==> src/rtl/decode_format_mux_if.sv <==
// Handshake/bus bundle between the format decoders, decode_format_mux and the issue stage.
// Optional perf outputs exist only when DECODE_MUX_PERF_EN is defined.
interface decode_format_mux_if #(
    parameter int NUM_FMT = 6,
    parameter int IMM_W   = 16,
    parameter int CTRL_W  = 40,
    parameter int ADDR_W  = 64,
    parameter int OPC_W   = 6,
    parameter int IDX_W   = 3
);
    logic                        flush_i;
    logic [ADDR_W-1:0]           instructionAddress_i;
    logic [OPC_W-1:0]            opcode_i;
    logic [NUM_FMT-1:0]          fmtValid_i;
    logic [NUM_FMT*IMM_W-1:0]    fmtImm_i;
    logic [NUM_FMT*6-1:0]        fmtImmShift_i;
    logic [NUM_FMT-1:0]          fmtImmSigned_i;
    logic [NUM_FMT*CTRL_W-1:0]   fmtCtrl_i;
    logic                        ready_o;
    logic                        valid_o;
    logic                        ready_i;
    logic [ADDR_W-1:0]           instructionAddress_o;
    logic [OPC_W-1:0]            opcode_o;
    logic [63:0]                 imm_o;
    logic [CTRL_W-1:0]           ctrl_o;
    logic [IDX_W-1:0]            formatIndex_o;
    logic                        multiHit_o;
`ifdef DECODE_MUX_PERF_EN
    logic [31:0]                 perfIssued_o;
    logic [31:0]                 perfCollide_o;
    logic [31:0]                 perfStall_o;

    modport slave (
        input  flush_i, instructionAddress_i, opcode_i, fmtValid_i, fmtImm_i,
               fmtImmShift_i, fmtImmSigned_i, fmtCtrl_i, ready_i,
        output ready_o, valid_o, instructionAddress_o, opcode_o, imm_o, ctrl_o,
               formatIndex_o, multiHit_o, perfIssued_o, perfCollide_o, perfStall_o
    );
    modport master (
        output flush_i, instructionAddress_i, opcode_i, fmtValid_i, fmtImm_i,
               fmtImmShift_i, fmtImmSigned_i, fmtCtrl_i, ready_i,
        input  ready_o, valid_o, instructionAddress_o, opcode_o, imm_o, ctrl_o,
               formatIndex_o, multiHit_o, perfIssued_o, perfCollide_o, perfStall_o
    );
`else
    modport slave (
        input  flush_i, instructionAddress_i, opcode_i, fmtValid_i, fmtImm_i,
               fmtImmShift_i, fmtImmSigned_i, fmtCtrl_i, ready_i,
        output ready_o, valid_o, instructionAddress_o, opcode_o, imm_o, ctrl_o,
               formatIndex_o, multiHit_o
    );
    modport master (
        output flush_i, instructionAddress_i, opcode_i, fmtValid_i, fmtImm_i,
               fmtImmShift_i, fmtImmSigned_i, fmtCtrl_i, ready_i,
        input  ready_o, valid_o, instructionAddress_o, opcode_o, imm_o, ctrl_o,
               formatIndex_o, multiHit_o
    );
`endif
endinterface

==> src/rtl/decode_format_mux.sv <==
// Fixed-priority merge of parallel format-decoder outputs into a small output FIFO.
// Define DECODE_MUX_PERF_EN to add saturating issue/collision/stall counters.
module decode_format_mux #(
    parameter int NUM_FMT = 6,
    parameter int IMM_W   = 16,
    parameter int CTRL_W  = 40,
    parameter int ADDR_W  = 64,
    parameter int OPC_W   = 6,
    parameter int DEPTH   = 2,
    parameter int IDX_W   = 3
) (
    input  logic           clock_i,
    input  logic           reset_i,
    decode_format_mux_if.slave bus
);
    localparam int PTR_W = $clog2(DEPTH);
    localparam int CNT_W = PTR_W + 1;

    logic [IDX_W-1:0]  win_idx;
    logic [IMM_W-1:0]  win_imm;
    logic [5:0]        win_shift;
    logic              win_signed;
    logic [CTRL_W-1:0] win_ctrl;
    logic              any_hit;
    logic              multi_hit;
    logic [63:0]       imm_ext;
    logic [63:0]       imm_final;

    logic [ADDR_W-1:0] addr_q  [DEPTH];
    logic [OPC_W-1:0]  opc_q   [DEPTH];
    logic [63:0]       imm_q   [DEPTH];
    logic [CTRL_W-1:0] ctrl_q  [DEPTH];
    logic [IDX_W-1:0]  idx_q   [DEPTH];
    logic              multi_q [DEPTH];

    logic [PTR_W-1:0]  wr_ptr;
    logic [PTR_W-1:0]  rd_ptr;
    logic [CNT_W-1:0]  count;
    logic              push;
    logic              pop;
    logic              full;
    logic              empty;

    // Scanning from the top down leaves the lowest set channel as the winner.
    always_comb begin
        win_idx    = '0;
        win_imm    = '0;
        win_shift  = '0;
        win_signed = 1'b0;
        win_ctrl   = '0;
        for (int k = NUM_FMT - 1; k >= 0; k--) begin
            if (bus.fmtValid_i[k]) begin
                win_idx    = IDX_W'(k);
                win_imm    = bus.fmtImm_i[k*IMM_W +: IMM_W];
                win_shift  = bus.fmtImmShift_i[k*6 +: 6];
                win_signed = bus.fmtImmSigned_i[k];
                win_ctrl   = bus.fmtCtrl_i[k*CTRL_W +: CTRL_W];
            end
        end
    end

    assign any_hit   = |bus.fmtValid_i;
    assign multi_hit = |(bus.fmtValid_i & (bus.fmtValid_i - NUM_FMT'(1)));

    assign imm_ext   = win_signed ? {{(64-IMM_W){win_imm[IMM_W-1]}}, win_imm}
                                  : {{(64-IMM_W){1'b0}}, win_imm};
    assign imm_final = imm_ext << win_shift;

    assign full  = (count == CNT_W'(DEPTH));
    assign empty = (count == '0);
    assign push  = any_hit && !full && !bus.flush_i;
    assign pop   = !empty && bus.ready_i && !bus.flush_i;

    always_ff @(posedge clock_i) begin
        if (reset_i) begin
            count  <= '0;
            wr_ptr <= '0;
            rd_ptr <= '0;
            for (int i = 0; i < DEPTH; i++) begin
                addr_q[i]  <= '0;
                opc_q[i]   <= '0;
                imm_q[i]   <= '0;
                ctrl_q[i]  <= '0;
                idx_q[i]   <= '0;
                multi_q[i] <= 1'b0;
            end
        end else if (bus.flush_i) begin
            count  <= '0;
            wr_ptr <= '0;
            rd_ptr <= '0;
        end else begin
            if (push) begin
                addr_q[wr_ptr]  <= bus.instructionAddress_i;
                opc_q[wr_ptr]   <= bus.opcode_i;
                imm_q[wr_ptr]   <= imm_final;
                ctrl_q[wr_ptr]  <= win_ctrl;
                idx_q[wr_ptr]   <= win_idx;
                multi_q[wr_ptr] <= multi_hit;
                wr_ptr          <= wr_ptr + PTR_W'(1);
            end
            if (pop) begin
                rd_ptr <= rd_ptr + PTR_W'(1);
            end
            if (push && !pop) begin
                count <= count + CNT_W'(1);
            end else if (pop && !push) begin
                count <= count - CNT_W'(1);
            end
        end
    end

    assign bus.ready_o              = !full;
    assign bus.valid_o              = !empty;
    assign bus.instructionAddress_o = addr_q[rd_ptr];
    assign bus.opcode_o             = opc_q[rd_ptr];
    assign bus.imm_o                = imm_q[rd_ptr];
    assign bus.ctrl_o               = ctrl_q[rd_ptr];
    assign bus.formatIndex_o        = idx_q[rd_ptr];
    assign bus.multiHit_o           = multi_q[rd_ptr];

`ifdef DECODE_MUX_PERF_EN
    logic [31:0] perf_issued;
    logic [31:0] perf_collide;
    logic [31:0] perf_stall;

    // Counters survive flush so software sees whole-run totals.
    always_ff @(posedge clock_i) begin
        if (reset_i) begin
            perf_issued  <= '0;
            perf_collide <= '0;
            perf_stall   <= '0;
        end else begin
            if (pop && perf_issued != 32'hFFFF_FFFF) begin
                perf_issued <= perf_issued + 32'd1;
            end
            if (push && multi_hit && perf_collide != 32'hFFFF_FFFF) begin
                perf_collide <= perf_collide + 32'd1;
            end
            if (any_hit && full && perf_stall != 32'hFFFF_FFFF) begin
                perf_stall <= perf_stall + 32'd1;
            end
        end
    end

    assign bus.perfIssued_o  = perf_issued;
    assign bus.perfCollide_o = perf_collide;
    assign bus.perfStall_o   = perf_stall;
`endif
endmodule

==> src/flat_wrapper.sv <==
// flat-port wrapper written by rule: the top's interface ports become plain ports
module decode_format_mux_flat 
#(
    parameter int NUM_FMT = 6,
    parameter int IMM_W   = 16,
    parameter int CTRL_W  = 40,
    parameter int ADDR_W  = 64,
    parameter int OPC_W   = 6,
    parameter int DEPTH   = 2,
    parameter int IDX_W   = 3
)
  (clock_i, reset_i, bus_flush_i, bus_instructionAddress_i, bus_opcode_i, bus_fmtValid_i, bus_fmtImm_i, bus_fmtImmShift_i, bus_fmtImmSigned_i, bus_fmtCtrl_i, bus_ready_i, bus_ready_o, bus_valid_o, bus_instructionAddress_o, bus_opcode_o, bus_imm_o, bus_ctrl_o, bus_formatIndex_o, bus_multiHit_o);
  decode_format_mux_if #(.NUM_FMT(NUM_FMT), .IMM_W(IMM_W), .CTRL_W(CTRL_W), .ADDR_W(ADDR_W), .OPC_W(OPC_W), .IDX_W(IDX_W)) bus_i ();
  input  logic clock_i;
  input  logic reset_i;
  input wire logic [$bits(bus_i.flush_i)-1:0] bus_flush_i;
  input wire logic [$bits(bus_i.instructionAddress_i)-1:0] bus_instructionAddress_i;
  input wire logic [$bits(bus_i.opcode_i)-1:0] bus_opcode_i;
  input wire logic [$bits(bus_i.fmtValid_i)-1:0] bus_fmtValid_i;
  input wire logic [$bits(bus_i.fmtImm_i)-1:0] bus_fmtImm_i;
  input wire logic [$bits(bus_i.fmtImmShift_i)-1:0] bus_fmtImmShift_i;
  input wire logic [$bits(bus_i.fmtImmSigned_i)-1:0] bus_fmtImmSigned_i;
  input wire logic [$bits(bus_i.fmtCtrl_i)-1:0] bus_fmtCtrl_i;
  input wire logic [$bits(bus_i.ready_i)-1:0] bus_ready_i;
  output wire logic [$bits(bus_i.ready_o)-1:0] bus_ready_o;
  output wire logic [$bits(bus_i.valid_o)-1:0] bus_valid_o;
  output wire logic [$bits(bus_i.instructionAddress_o)-1:0] bus_instructionAddress_o;
  output wire logic [$bits(bus_i.opcode_o)-1:0] bus_opcode_o;
  output wire logic [$bits(bus_i.imm_o)-1:0] bus_imm_o;
  output wire logic [$bits(bus_i.ctrl_o)-1:0] bus_ctrl_o;
  output wire logic [$bits(bus_i.formatIndex_o)-1:0] bus_formatIndex_o;
  output wire logic [$bits(bus_i.multiHit_o)-1:0] bus_multiHit_o;
  assign bus_i.flush_i = bus_flush_i;
  assign bus_i.instructionAddress_i = bus_instructionAddress_i;
  assign bus_i.opcode_i = bus_opcode_i;
  assign bus_i.fmtValid_i = bus_fmtValid_i;
  assign bus_i.fmtImm_i = bus_fmtImm_i;
  assign bus_i.fmtImmShift_i = bus_fmtImmShift_i;
  assign bus_i.fmtImmSigned_i = bus_fmtImmSigned_i;
  assign bus_i.fmtCtrl_i = bus_fmtCtrl_i;
  assign bus_i.ready_i = bus_ready_i;
  assign bus_ready_o = bus_i.ready_o;
  assign bus_valid_o = bus_i.valid_o;
  assign bus_instructionAddress_o = bus_i.instructionAddress_o;
  assign bus_opcode_o = bus_i.opcode_o;
  assign bus_imm_o = bus_i.imm_o;
  assign bus_ctrl_o = bus_i.ctrl_o;
  assign bus_formatIndex_o = bus_i.formatIndex_o;
  assign bus_multiHit_o = bus_i.multiHit_o;
  decode_format_mux #(.NUM_FMT(NUM_FMT), .IMM_W(IMM_W), .CTRL_W(CTRL_W), .ADDR_W(ADDR_W), .OPC_W(OPC_W), .DEPTH(DEPTH), .IDX_W(IDX_W)) u_core (.clock_i(clock_i), .reset_i(reset_i), .bus(bus_i));
endmodule
==> config.mk <==
export PLATFORM = ihp-sg13g2
export DESIGN_NAME = decode_format_mux_flat
export DESIGN_NICKNAME = d
export VERILOG_FILES = /design/src/rtl/decode_format_mux_if.sv /design/src/rtl/decode_format_mux.sv /design/src/flat_wrapper.sv
export SDC_FILE = /design/constraint.sdc
export NUM_CORES = 1
export LEC_CHECK = 0
export BUFFER_PORTS_ARGS = -buffer_cell sg13g2_buf_4
export CAP_MARGIN = 20
export CORE_MARGIN = 24
export CORE_UTILIZATION = 55
export DETAILED_ROUTE_END_ITERATION = 6
export PLACE_DENSITY_LB_ADDON = 0.3
export SYNTH_ARGS = -nofsm -noshare
export SYNTH_HDL_FRONTEND = slang
export SYNTH_SLANG_ARGS = --single-unit
==> constraint.sdc <==
create_clock -name clock_i -period 2 [get_ports clock_i]
set_clock_uncertainty 0.05 [all_clocks]
set_input_delay 0.1 -clock clock_i [delete_from_list [all_inputs] [get_ports clock_i]]
set_output_delay 0.1 -clock clock_i [all_outputs]
set_load 0.02 [all_outputs]
* After elaboration in Yosys (flattened, before gate mapping) *
Memories as Yosys holds them, arrays and structs flattened. A register that Yosys moved wholly into a read port is not among the register bits.
Cells that the tools add are included.
Widths: inputs -> output; s select.

operators by class
  add/subtract/negate cells = 5
  equality and inequality tests = 1
  shift operators = 1
  muxes and demuxes = 69
  bitwise gates (word level) = 1
  reductions and logical operators = 22

operators by type and width
  operator             count
  $mux 40              7
  $mux 64              3
  $reduce_or 64->1     2
  $mux 16              6
  $shl 64x6->64        1
  $mux 6               7
  $reduce_or 40->1     1
  $mux 1               37
  $mux 3               7
  $reduce_or 6->1      3
  $and 6x6->6          1
  $logic_and 1x1->1    6
  $sub 6x1->6 const B  1
  $logic_not 1->1      5
  $mux 2               2
  $reduce_or 3->1      1
  $add 1x1->1 const B  2
  $add 2x1->2 const B  1
  $eq 2x2->1 const B   1
  $logic_not 2->1      1
  $reduce_bool 2->1    1
  $reduce_or 2->1      1
  $sub 2x1->2 const B  1
  $reduce_or 1->1      1

storage, ports and cells
  flip-flop bits (word level) = 4
  RAM bits = 356
  input port bits = 458
  output and inout port bits = 180
  word-level logic and storage cells = 108
  memories kept = 6

memories
  name            depth  width  read ports  clocked after memory_dff  wr ports  line                     source
  u_core.addr_q   2      64     1           1                         2         decode_format_mux.sv:29  logic [ADDR_W-1:0] addr_q [DEPTH];
  u_core.imm_q    2      64     1           1                         2         decode_format_mux.sv:31  logic [63:0] imm_q [DEPTH];
  u_core.ctrl_q   2      40     1           1                         2         decode_format_mux.sv:32  logic [CTRL_W-1:0] ctrl_q [DEPTH];
  u_core.opc_q    2      6      1           1                         2         decode_format_mux.sv:30  logic [OPC_W-1:0] opc_q [DEPTH];
  u_core.idx_q    2      3      1           1                         2         decode_format_mux.sv:33  logic [IDX_W-1:0] idx_q [DEPTH];
  u_core.multi_q  2      1      1           1                         2         decode_format_mux.sv:34  logic multi_q [DEPTH];

* Depth between registers and ports, before layout *
Gate-level depths: netlist (run 1).

  word-level depth = 10
  gate-level depth with buffers = 16
  depth with buffers taken out = 9

* Worst setup path after synthesis (run 1) *
OpenSTA, ideal clock, no wires.

  path type = input to register
  from = input port bus_fmtValid_i[3]
  to = memory u_core.imm_q[0][42]
  library setup time = 0.138 ns
  arrival = 1.695 ns
  data required time = 1.812 ns
  setup slack = 0.117 ns
  stages on the path = 14
  buffers on the path = 5
  cells stage by stage = buf_8 -> nor2b_2 -> buf_8 -> a221oi_1 -> a21o_1 -> buf_4 -> buf_8 -> mux2_1 -> a221oi_1 -> mux2_2 -> a22oi_1 -> buf_4 -> nand2b_2 -> a221oi_1

RTL lines
  what                line                     source
  start: declaration  flat_wrapper.sv:19       input wire logic [$bits(bus_i.fmtValid_i)-1:0] bus_fmtValid_i;
  end: declaration    decode_format_mux.sv:31

==> results of run 1 <==
-- sequential cells by signal (all words and copies together), names as in the netlist, named ones only --
name and flops:
u_core.addr_q 128, u_core.count 2, u_core.ctrl_q 80, u_core.idx_q 6, u_core.imm_q 128, u_core.multi_q 2
u_core.opc_q 12, u_core.rd_ptr 1, u_core.wr_ptr 1
-- final cells by class --
| class | instances | area share [%] |
|---|---|---|
| Clock buffer | 58 | 4.322 |
| Clock inverter | 1 | 0.009662 |
| Inverter | 109 | 1.056 |
| Multi-Input combinational cell | 1823 | 33.25 |
| Sequential cell | 361 | 31.39 |
| Tie cell | 361 | 4.651 |
| Timing Repair Buffer | 1172 | 25.32 |
-- critical path, cell delays in order (launching register included) --
cell      delay (ns)
dfrbpq_1        0.22
inv_1           0.07
nand2_1         0.13
nand4_1         0.20
buf_8           0.13
nor2_2          0.15
buf_1           0.12
and2_1          0.15
nand2_1         0.22
buf_2           0.20
o21ai_1         0.12
-- per-stage QoR --
step	cell area, um^2	cells
2_1_floorplan	42050	2923
3_3_place_gp	52670	3752
3_5_place_dp	52670	3752
4_1_cts	56300	3884
5_1_grt	56330	3885
6_report	56330	3885
-- worst max path at each step --
stage                                 start                   to  slack, ns  cells after the start
after floorplan           bus_fmtValid_i[3]  u_core.imm_q[0][42]       0.12                     14
after global placement    bus_fmtValid_i[2]  u_core.imm_q[1][39]      -0.02                     12
after detailed placement  bus_fmtValid_i[3]  u_core.imm_q[0][28]      -0.09                     11
after CTS                   u_core.count[0]   u_core.imm_q[1][9]       0.10                     10
after global routing        u_core.count[0]  u_core.imm_q[1][13]       0.01                     10
final                       u_core.count[0]   u_core.imm_q[1][9]        0.1                     10
-- routing by layer --
| metal | vias to the layer above | track usage [%] | routed length, um |
|---|---|---|---|
| Metal1 | 11480 | - | - |
| Metal2 | 11610 | 41.71 | 62780 |
| Metal3 | 1517 | 27.22 | 60310 |
| Metal4 | 54 | 1.162 | 10850 |
| Metal5 | - | 0.1726 | 658 |
-- power breakdown --
group	internal [mW]	switching [mW]
Clock	3.87	2.15
Sequential	10.2	0.126
Combinational	1.57	1.86
Total	15.7	4.13
-- placed cells by master, fill, tap and decap left out, types with 3 or more instances in the layout --
cell and n:
or2_1 6, mux2_2 4, nor3_1 96, inv_1 109, mux2_1 200, buf_2 68, o21ai_1 220, buf_1 365
nor2_1 208, buf_16 50, nor2_2 9, a22oi_1 86, nand2b_1 14, a221oi_1 103, nand2_1 421, buf_4 653
nand3_1 40, a21oi_1 259, and2_1 42, buf_8 21, dfrbpq_1 361, dlygate4sd3_1 73, mux4_1 14, nand3b_1 17
tiehi 361, a21o_1 42, nor2b_1 12, nor4_1 4, and3_1 3, nand4_1 5, nand2_2 3
-- timing repair --
action | in CTS | in global routing
hold buffers | 73 | 0
setup buffers | 0 | 1
resized for setup | 0 | 6
hold endpoints to repair | 145 | 0
endpoints found under the setup margin | 0 | 39
-- kinds of logic after synthesis --
kind of cell,after synthesis,synth area share [%]
flip-flops,361,44.85
other,1,0.01841
AND/OR/NAND/NOR,891,18.00
AO/OA/AOI/OAI,712,18.60
multiplexers,218,10.76
buffers and inverters,378,7.702
XOR/XNOR,2,0.07362
==> impl_metrics.yaml, run 1 <==
floorplanning:
  core-area_mm2: 0.07074
  num_io_pins: 638
  initial_core_util_pct: 55.75
  dieHeight_um: 315.8
  rows: 70
  taps: 0
  fp.dieW_um: 315.8
  dieArea_mm2: 0.09971
logic_synthesis:
  yosysTopAreaCell: "dfrbpq_1"
  synth_cells: 2563
  synth.most_common_cell: "nand2_1"
  synth_top_area_share_pct: 44.85
  synth_flop_cell: "dfrbpq_1"
  netlist-cell-type-count: 39
  synth-seq-area-share_pct: 44.85
  synth_area_leaders: "dfrbpq_1, mux2_1, nand2_1"
  synthTopCellsByCount: "nand2_1, dfrbpq_1, a21oi_1"
  syn_area_mm2: 0.03944
  synth_seq_cells: 361
  synth_warnings: 1
  syn_area_per_cell_um2: 15.39
hold_path:
  hold_path_class: "input pin to flip-flop"
  min_from: "bus_fmtCtrl_i[41]"
  hold_end: "u_core.ctrl_q[0][1]"
  min_path_cells: 5
routing:
  firstDrtPassIters: 5
  wl_um: 134600
  drtAntennaViolNets: 0
  routed-via-count: 24650
  vias_per_cell: 6.346
  first_iter_violations: 2595
  drc: 0
  routedWlPerCell_um: 34.65
global_route:
  grt-ovfl-total: 0
  grt_antenna_before_repair: 0
  grt_pass1_wl_um: 193200
  first_global_vias: 24190
  grt_max_degree: 9
  grt_usage_pct: 17.18
critical_path:
  critPathMaxFanout: 8
  crit_path_start_kind: "flip-flop"
  critical_path_class: "flip-flop to flip-flop"
  crit-reg2reg-capture: "u_core.imm_q[1][9]"
  required_ns: 2.15
  timing.rr.start: "u_core.count[0]"
  crit_path_end_kind: "flip-flop"
  r2r_slack_ns: 0.1
  critPathArrivalTime_ns: 2.05
  worstRegToRegCells: 10
clock_network:
  clk_pin_slew_ns: 0.03
  cts-buffers-inserted: 55
  clock_latency_ns: 0.34
  cts_buffer_depth: 3
  h-tree-depth: 3
  root_buffer: "buf_8"
  cts_tree: "done"
  cts_sinks: 361
power_and_ir_drop:
  p_leak_nw: 1404
  finalPower_mw: 19.81
  power_density_mw_per_mm2: 351.7
  ir_drop_uv: 22370
final_layout:
  seqCellArea_mm2: 0.01769
  diodes: 0
  final.fill_count: 2724
  fin_util_pct: 79.63
  nets: 4341
  final_layout_size_suffix_gt1_share_pct: 21.00
  area_delta_synth_final_pct: 42.85
  multi_input_area_mm2: 0.01873
placement:
  gp_congestion: 0.7103
  hpwl_um: 108100
  io_buffers: 637
  preCtsSetupSlack_ns: -0.09355
sta:
  hold_violations: 0
  setup_tns_ns: 0
  min_period_over_period_pct: 95.04
  rsz0062_at_grt: "no"
  tightest_slew_ns: 0.3536
  timing.final.ws_setup_ns: 0.09915
  slew_viol_final: 0
  worst_hold_slack_ns: 0.05952
  slew_headroom_pct: 85.90
  drv_fanout: 0
  setup_violations: 0
  max_freq_mhz: 526.1
  fin_crit_ns: 1.901
job:
  maxCapViolCount: 0
status:
  status: "finished clean"
No activity file was read; power rests on OpenSTA's default activity.
==> run 2: changes to the inputs <==
--- a/config.mk
+++ b/config.mk
@@ -7,10 +7,13 @@
 export LEC_CHECK = 0
 export BUFFER_PORTS_ARGS = -buffer_cell sg13g2_buf_4
 export CAP_MARGIN = 20
+export CELL_PAD_IN_SITES_DETAIL_PLACEMENT = 0
+export CELL_PAD_IN_SITES_GLOBAL_PLACEMENT = 1
 export CORE_MARGIN = 24
-export CORE_UTILIZATION = 55
+export CORE_UTILIZATION = 42
 export DETAILED_ROUTE_END_ITERATION = 6
 export PLACE_DENSITY_LB_ADDON = 0.3
+export SETUP_SLACK_MARGIN = 0.5
 export SYNTH_ARGS = -nofsm -noshare
 export SYNTH_HDL_FRONTEND = slang
 export SYNTH_SLANG_ARGS = --single-unit
==> run 2 against run 1 <==
Via count shrank 2.5%; first-iteration DRC count shrank 32%; sequential power is essentially flat; register-to-register slack gained 0.33 ns; fmax grew 1.1%; core utilization shrank 14 points; combinational power grew 18%; non-clock buffer count grew 217; cell area grew 7.3%; wire length grew 2.8%; critical path depth grew 5.
==> impl_metrics.yaml, run 2 (same netlist as run 1, synthesis figures left out) <==
status:
  status: "finished clean"
placement:
  gp_congestion: 0.6709
  hpwl_um: 114700
  io_buffers: 637
routing:
  routed-via-count: 24030
  wl_metal4_um: 6492
  wl_um: 138400
  wl_metal2_um: 64330
  routedWlPerCell_um: 33.74
  drc: 0
  vias_per_cell: 5.858
  first_iter_violations: 1752
  drtAntennaViolNets: 0
  metal3_length_um: 67540
  firstDrtPassIters: 5
sta:
  slew_viol_final: 0
  slew_headroom_pct: 84.15
  rsz0062_at_grt: "yes"
  drv_fanout: 0
  max_freq_mhz: 531.7
  fin_crit_ns: 1.881
  min_period_over_period_pct: 94.05
  setup_violations: 0
  setup_tns_ns: 0
  tightest_slew_ns: 0.3974
  hold_violations: 0
power_and_ir_drop:
  switching_share_pct: 20.73
  power_density_mw_per_mm2: 344.6
  ir_drop_uv: 23850
  finalPower_mw: 20.83
  p_switching_mw: 4.317
  intPower_mw: 16.51
  comb_power_share_pct: 19.5
  clockPowerShare_pct: 30.8
  sequentialPowerShare_pct: 49.7
  p_leak_nw: 2509
critical_path:
  crit_path_start_kind: "input pin"
  critPathMaxFanout: 4
  r2r_slack_ns: 0.43
  timing.rr.start: "u_core.count[0]"
  crit-reg2reg-capture: "u_core.imm_q[0][36]"
  cp-startpoint: "bus_fmtValid_i[0]"
  worstSetupEndpoint: "u_core.imm_q[0][31]"
  worstRegToRegCells: 10
  required_ns: 2.10
  critPathArrivalTime_ns: 1.98
  critical_path_class: "input pin to flip-flop"
  crit_path_end_kind: "flip-flop"
clock_network:
  cts_buffer_depth: 3
  cts-buffers-inserted: 55
  cts_tree: "done"
  clk_pin_slew_ns: 0.03
  h-tree-depth: 3
  clock_latency_ns: 0.27
  cts_sinks: 361
  root_buffer: "buf_16"
final_layout:
  diodes: 0
  seqCellArea_mm2: 0.01769
  multi_input_area_mm2: 0.01912
  area_delta_synth_final_pct: 53.28
  mostFrequentLayoutCells: "buf_4, nand2_1, buf_1"
  final_layout_size_suffix_gt1_share_pct: 27.08
  layout_commonest_cell: "buf_4"
  top_regs: "u_core.addr_q x128, u_core.imm_q x128, u_core.ctrl_q x80"
  fin_util_pct: 65.27
  nets: 4558
  final.fill_count: 4623
floorplanning:
  dieArea_mm2: 0.1256
  core-area_mm2: 0.09261
  rows: 80
  num_io_pins: 638
  fp.dieW_um: 354.4
  taps: 0
  initial_core_util_pct: 42.58
  dieHeight_um: 354.4
global_route:
  grt_max_degree: 9
  grt_usage_pct: 13.84
  grt_pass1_wl_um: 197400
  first_global_vias: 24740
  grt-ovfl-total: 0
  grt_antenna_before_repair: 0
job:
  maxCapViolCount: 0
hold_path:
  min_from: "bus_fmtCtrl_i[44]"
  hold_path_class: "input pin to flip-flop"
[run 2: cell types whose count changed in the layout (fill, tap and decap cells not counted), moves of 8 or more]
cell / previous run / this run
a21oi_1: 259 / 232
nor3_2: 2 / 10
buf_1: 365 / 382
nand2_2: 3 / 20
buf_16: 50 / 67
buf_4: 653 / 672
nor2_1: 208 / 194
nor3_1: 96 / 88
nor2_2: 9 / 23
a21oi_2: 2 / 29
buf_8: 21 / 94
nand2_1: 421 / 404
buf_2: 68 / 159
[run 2: worst min path at each step]
stage / end / slack, ns / cells past startpoint
after floorplan: u_core.addr_q[0][0] / 0.16 / 2
after global placement: u_core.count[1] / 0.22 / 2
after detailed placement: u_core.wr_ptr / 0.22 / 2
after CTS: u_core.ctrl_q[0][3] / 0.05 / 5
after global routing: u_core.ctrl_q[0][3] / 0.04 / 5
final: u_core.ctrl_q[1][4] / 0.09 / 5
[run 2: repair_timing]
item | in CTS | in global routing
hold endpoints to repair | 147 | 0
setup endpoints to repair | 461 | 342
pin swaps | 99 | 81
setup buffers | 73 | 41
gates resized for setup | 188 | 115
cloned | 0 | 0
hold buffers | 73 | 0
[run 2: final cells by class]
cell class / instances / area share [%]
Inverter: 109 / 0.9905
Tie cell: 361 / 4.334
Clock inverter: 1 / 0.009005
Sequential cell: 361 / 29.26
Multi-Input combinational cell: 1823 / 31.63
Clock buffer: 58 / 4.352
Timing Repair Buffer: 1389 / 29.42
[run 2: metrics by stage]
stage | hold slack [ns] | cell area, um^2 | worst slack [ns] | cells
CTS | 0.05193 | 59490 | 0.2619 | 4061
floorplan | 0.1558 | 42180 | 0.1489 | 2923
global route | 0.04281 | 60450 | 0.08471 | 4102
global placement | 0.2200 | 54070 | -0.1432 | 3856
detailed placement | 0.2223 | 54070 | -0.1817 | 3856
finish | 0.09371 | 60450 | 0.1191 | 4102
[run 2: metal layers]
metal / part of all wire (%) / vias to the layer above / track usage, %
Metal5: 0.016 / - / 0
Metal4: 4.7 / 6 / 0.5034
Metal3: 49 / 947 / 24.36
Metal2: 46 / 11160 / 31.09
Metal1: - / 11920 / -
[run 2: critical path: stages]
cell,delay [ns]
buf_8,0.06
or2_2,0.18
buf_8,0.10
buf_2,0.07
a221oi_1,0.10
buf_2,0.14
a221oi_1,0.08
buf_2,0.12
mux2_1,0.13
a221oi_1,0.22
mux2_2,0.19
a221oi_1,0.08
buf_2,0.13
mux2_2,0.17
o21ai_1,0.10
[run 2: power groups by stage]
stage | Combinational [mW] | Clock, mW | Sequential, mW
final | 4.06 | 6.41 | 10.4
after global routing | 4.34 | 6.69 | 10.4
after CTS | 3.80 | 6.46 | 10.4
after detailed placement | 3.43 | 0 | 10.4
after global placement | 3.38 | 0 | 10.4
after floorplan | 1.71 | 0 | 10.4
==> run 3: changes to the inputs <==
--- a/config.mk
+++ b/config.mk
@@ -9,8 +9,8 @@
 export CAP_MARGIN = 20
 export CELL_PAD_IN_SITES_DETAIL_PLACEMENT = 0
 export CELL_PAD_IN_SITES_GLOBAL_PLACEMENT = 1
-export CORE_MARGIN = 24
-export CORE_UTILIZATION = 42
+export CORE_MARGIN = 25
+export CORE_UTILIZATION = 38
 export DETAILED_ROUTE_END_ITERATION = 6
 export PLACE_DENSITY_LB_ADDON = 0.3
 export SETUP_SLACK_MARGIN = 0.5
==> constraint.sdc (replaced) <==
create_clock -name clock_i -period 1.5 [get_ports clock_i]
set_clock_uncertainty 0.05 [all_clocks]
set_input_delay 0.075 -clock clock_i [delete_from_list [all_inputs] [get_ports clock_i]]
set_output_delay 0.075 -clock clock_i [all_outputs]
set_load 0.02 [all_outputs]
==> run 3 against run 2 <==
Setup slack worse by 0.39 ns; flip-flop and latch count did not move; via count grew 0.74%; first-iteration DRC count fell by 1.8%; global-route usage down 1.6 points; the run now ends with negative setup slack unresolved; worst hold slack worse by 0.013 ns; sequential power up 33%; combinational power grew 42%.
==> impl_metrics.yaml, run 3 (same netlist as run 1, synthesis figures left out) <==
critical_path:
  crit_path_start_kind: "input pin"
  critPathArrivalTime_ns: 1.89
  critPathMaxFanout: 5
  critical_path_class: "input pin to flip-flop"
  crit_path_end_kind: "flip-flop"
  required_ns: 1.61
clock_network:
  cts_tree: "done"
  clock_latency_ns: 0.28
  cts_sinks: 361
  cts-buffers-inserted: 55
  clk_pin_slew_ns: 0.03
  cts_buffer_depth: 3
  root_buffer: "buf_16"
  h-tree-depth: 3
routing:
  vias_per_cell: 5.859
  routed-via-count: 24210
  routedWlPerCell_um: 32.77
  first_iter_violations: 1721
  wl_um: 135400
  drtAntennaViolNets: 0
  wl_metal2_um: 71060
  drc: 0
  metal3_length_um: 56350
  firstDrtPassIters: 5
  wl_metal4_um: 7709
job:
  maxCapViolCount: 0
floorplanning:
  rows: 84
  core-area_mm2: 0.1021
  dieArea_mm2: 0.1385
  taps: 0
  fp.dieW_um: 372.1
  num_io_pins: 638
  initial_core_util_pct: 38.62
  dieHeight_um: 372.1
placement:
  placed_area_mm2: 0.05566
  io_buffers: 637
  gp_congestion: 0.5917
  placed_cells: 3917
  hpwl_um: 111600
final_layout:
  mostFrequentLayoutCells: "buf_4, tiehi, buf_1"
  fin_cells: 4132
  layout_commonest_cell: "buf_4"
  nets: 4588
  final_layout_size_suffix_gt1_share_pct: 33.20
  final_area_mm2: 0.06370
  diodes: 0
  seqCellArea_mm2: 0.01769
  final.fill_count: 5107
  area_delta_synth_final_pct: 61.54
  top_regs: "u_core.addr_q x128, u_core.imm_q x128, u_core.ctrl_q x80"
  multi_input_area_mm2: 0.01997
sta:
  min_period_over_period_pct: 118.2
  setup_violations: 127
  hold_violations: 0
  worst_hold_slack_ns: 0.08048
  slew_headroom_pct: 88.87
  max_freq_mhz: 564.2
  rsz0062_at_grt: "yes"
  slew_viol_final: 0
  fin_crit_ns: 1.773
  tightest_slew_ns: 0.2791
  drv_fanout: 0
  timing.final.ws_setup_ns: -0.2725
power_and_ir_drop:
  power_density_mw_per_mm2: 442.2
  finalPower_mw: 28.17
  ir_drop_uv: 15150
  p_leak_nw: 3007
global_route:
  first_global_vias: 24550
  grt_max_degree: 9
  grt-ovfl-total: 0
  grt_pass1_wl_um: 193000
  grt_antenna_before_repair: 0
  grt_usage_pct: 12.27
status:
  status: "complete, but fails checks"
  violations: "negative setup slack"
hold_path:
  hold_path_class: "input pin to flip-flop"
run 3: cell types whose count changed in the layout (fill, tap and decap cells not counted), moves of 18 or more:
cell     before  now
buf_16       67  105
nor2_1      194  149
buf_2       159  141
buf_1       382  361
nand2_2      20  143
a21oi_2      29   54
a21oi_1     232  207
buf_4       672  644
buf_8        94  154
nor2_2       23   68
nand2_1     404  281
run 3: path summary, 6_finish.rpt:
kind	start	slack (ns)	cells past startpoint	endpoint
max	bus_fmtValid_i[3]	-0.27	15	u_core.imm_q[0][35]
min	reset_i	0.08	4	u_core.imm_q[1][19]
max reg2reg	u_core.wr_ptr	-0.01	9	u_core.imm_q[0][44]
min reg2reg	u_core.imm_q[0][10]	0.23	2	u_core.imm_q[0][10]
run 3: through the flow:
stage	setup TNS (ns)	util [%]	worst slack (ns)
detailed placement	-110.33	54.51	-0.5278
CTS	-3.669	60.27	-0.1042
floorplan	-19.89	-	-0.3256
global route	-25.47	62.38	-0.2789
finish	-21.03	62.38	-0.2725
global placement	-95.62	54.51	-0.4615
run 3: critical path, cell delays in order:
cell and delay (ns):
buf_16 0.05, nor2b_2 0.19, a221oi_1 0.11, buf_2 0.11, buf_2 0.08, a21oi_2 0.11, mux2_1 0.21, a221oi_1 0.16
buf_2 0.14, buf_1 0.08, buf_2 0.08, mux4_1 0.22, nor2_2 0.05, or2_1 0.15, a21oi_2 0.07
run 3: final cells by class:
| type | count | share of cell area (%) |
|---|---|---|
| clock inverter | 1 | 0.008545 |
| multi-input combinational | 1823 | 31.34 |
| timing repair buffer | 1419 | 31.69 |
| inverter | 109 | 0.9541 |
| sequential | 361 | 27.76 |
| tie | 361 | 4.113 |
| clock buffer | 58 | 4.130 |
run 3: metal layers:
layer / share of wire (%) / vias to the layer above / GRT usage [%]
Metal1: - / 11990 / -
Metal3: 42 / 902 / 18.68
Metal2: 52 / 11280 / 30.78
Metal5: 0.21 / - / 0.05922
Metal4: 5.7 / 31 / 0.8112
run 3: repair_timing:
action | CTS | global route
setup buffers | 49 | 35
gates resized for setup | 244 | 250
endpoints found under the hold margin | 145 | 0
pin swaps | 67 | 113
endpoints found under the setup margin | 537 | 539
hold buffers | 72 | 0
run 3: report_power, final:
group          total [mW]  internal, mW  switching [mW]
Clock                8.59          5.62            2.96
Sequential           13.8          13.7           0.175
Combinational        5.76          3.03            2.72
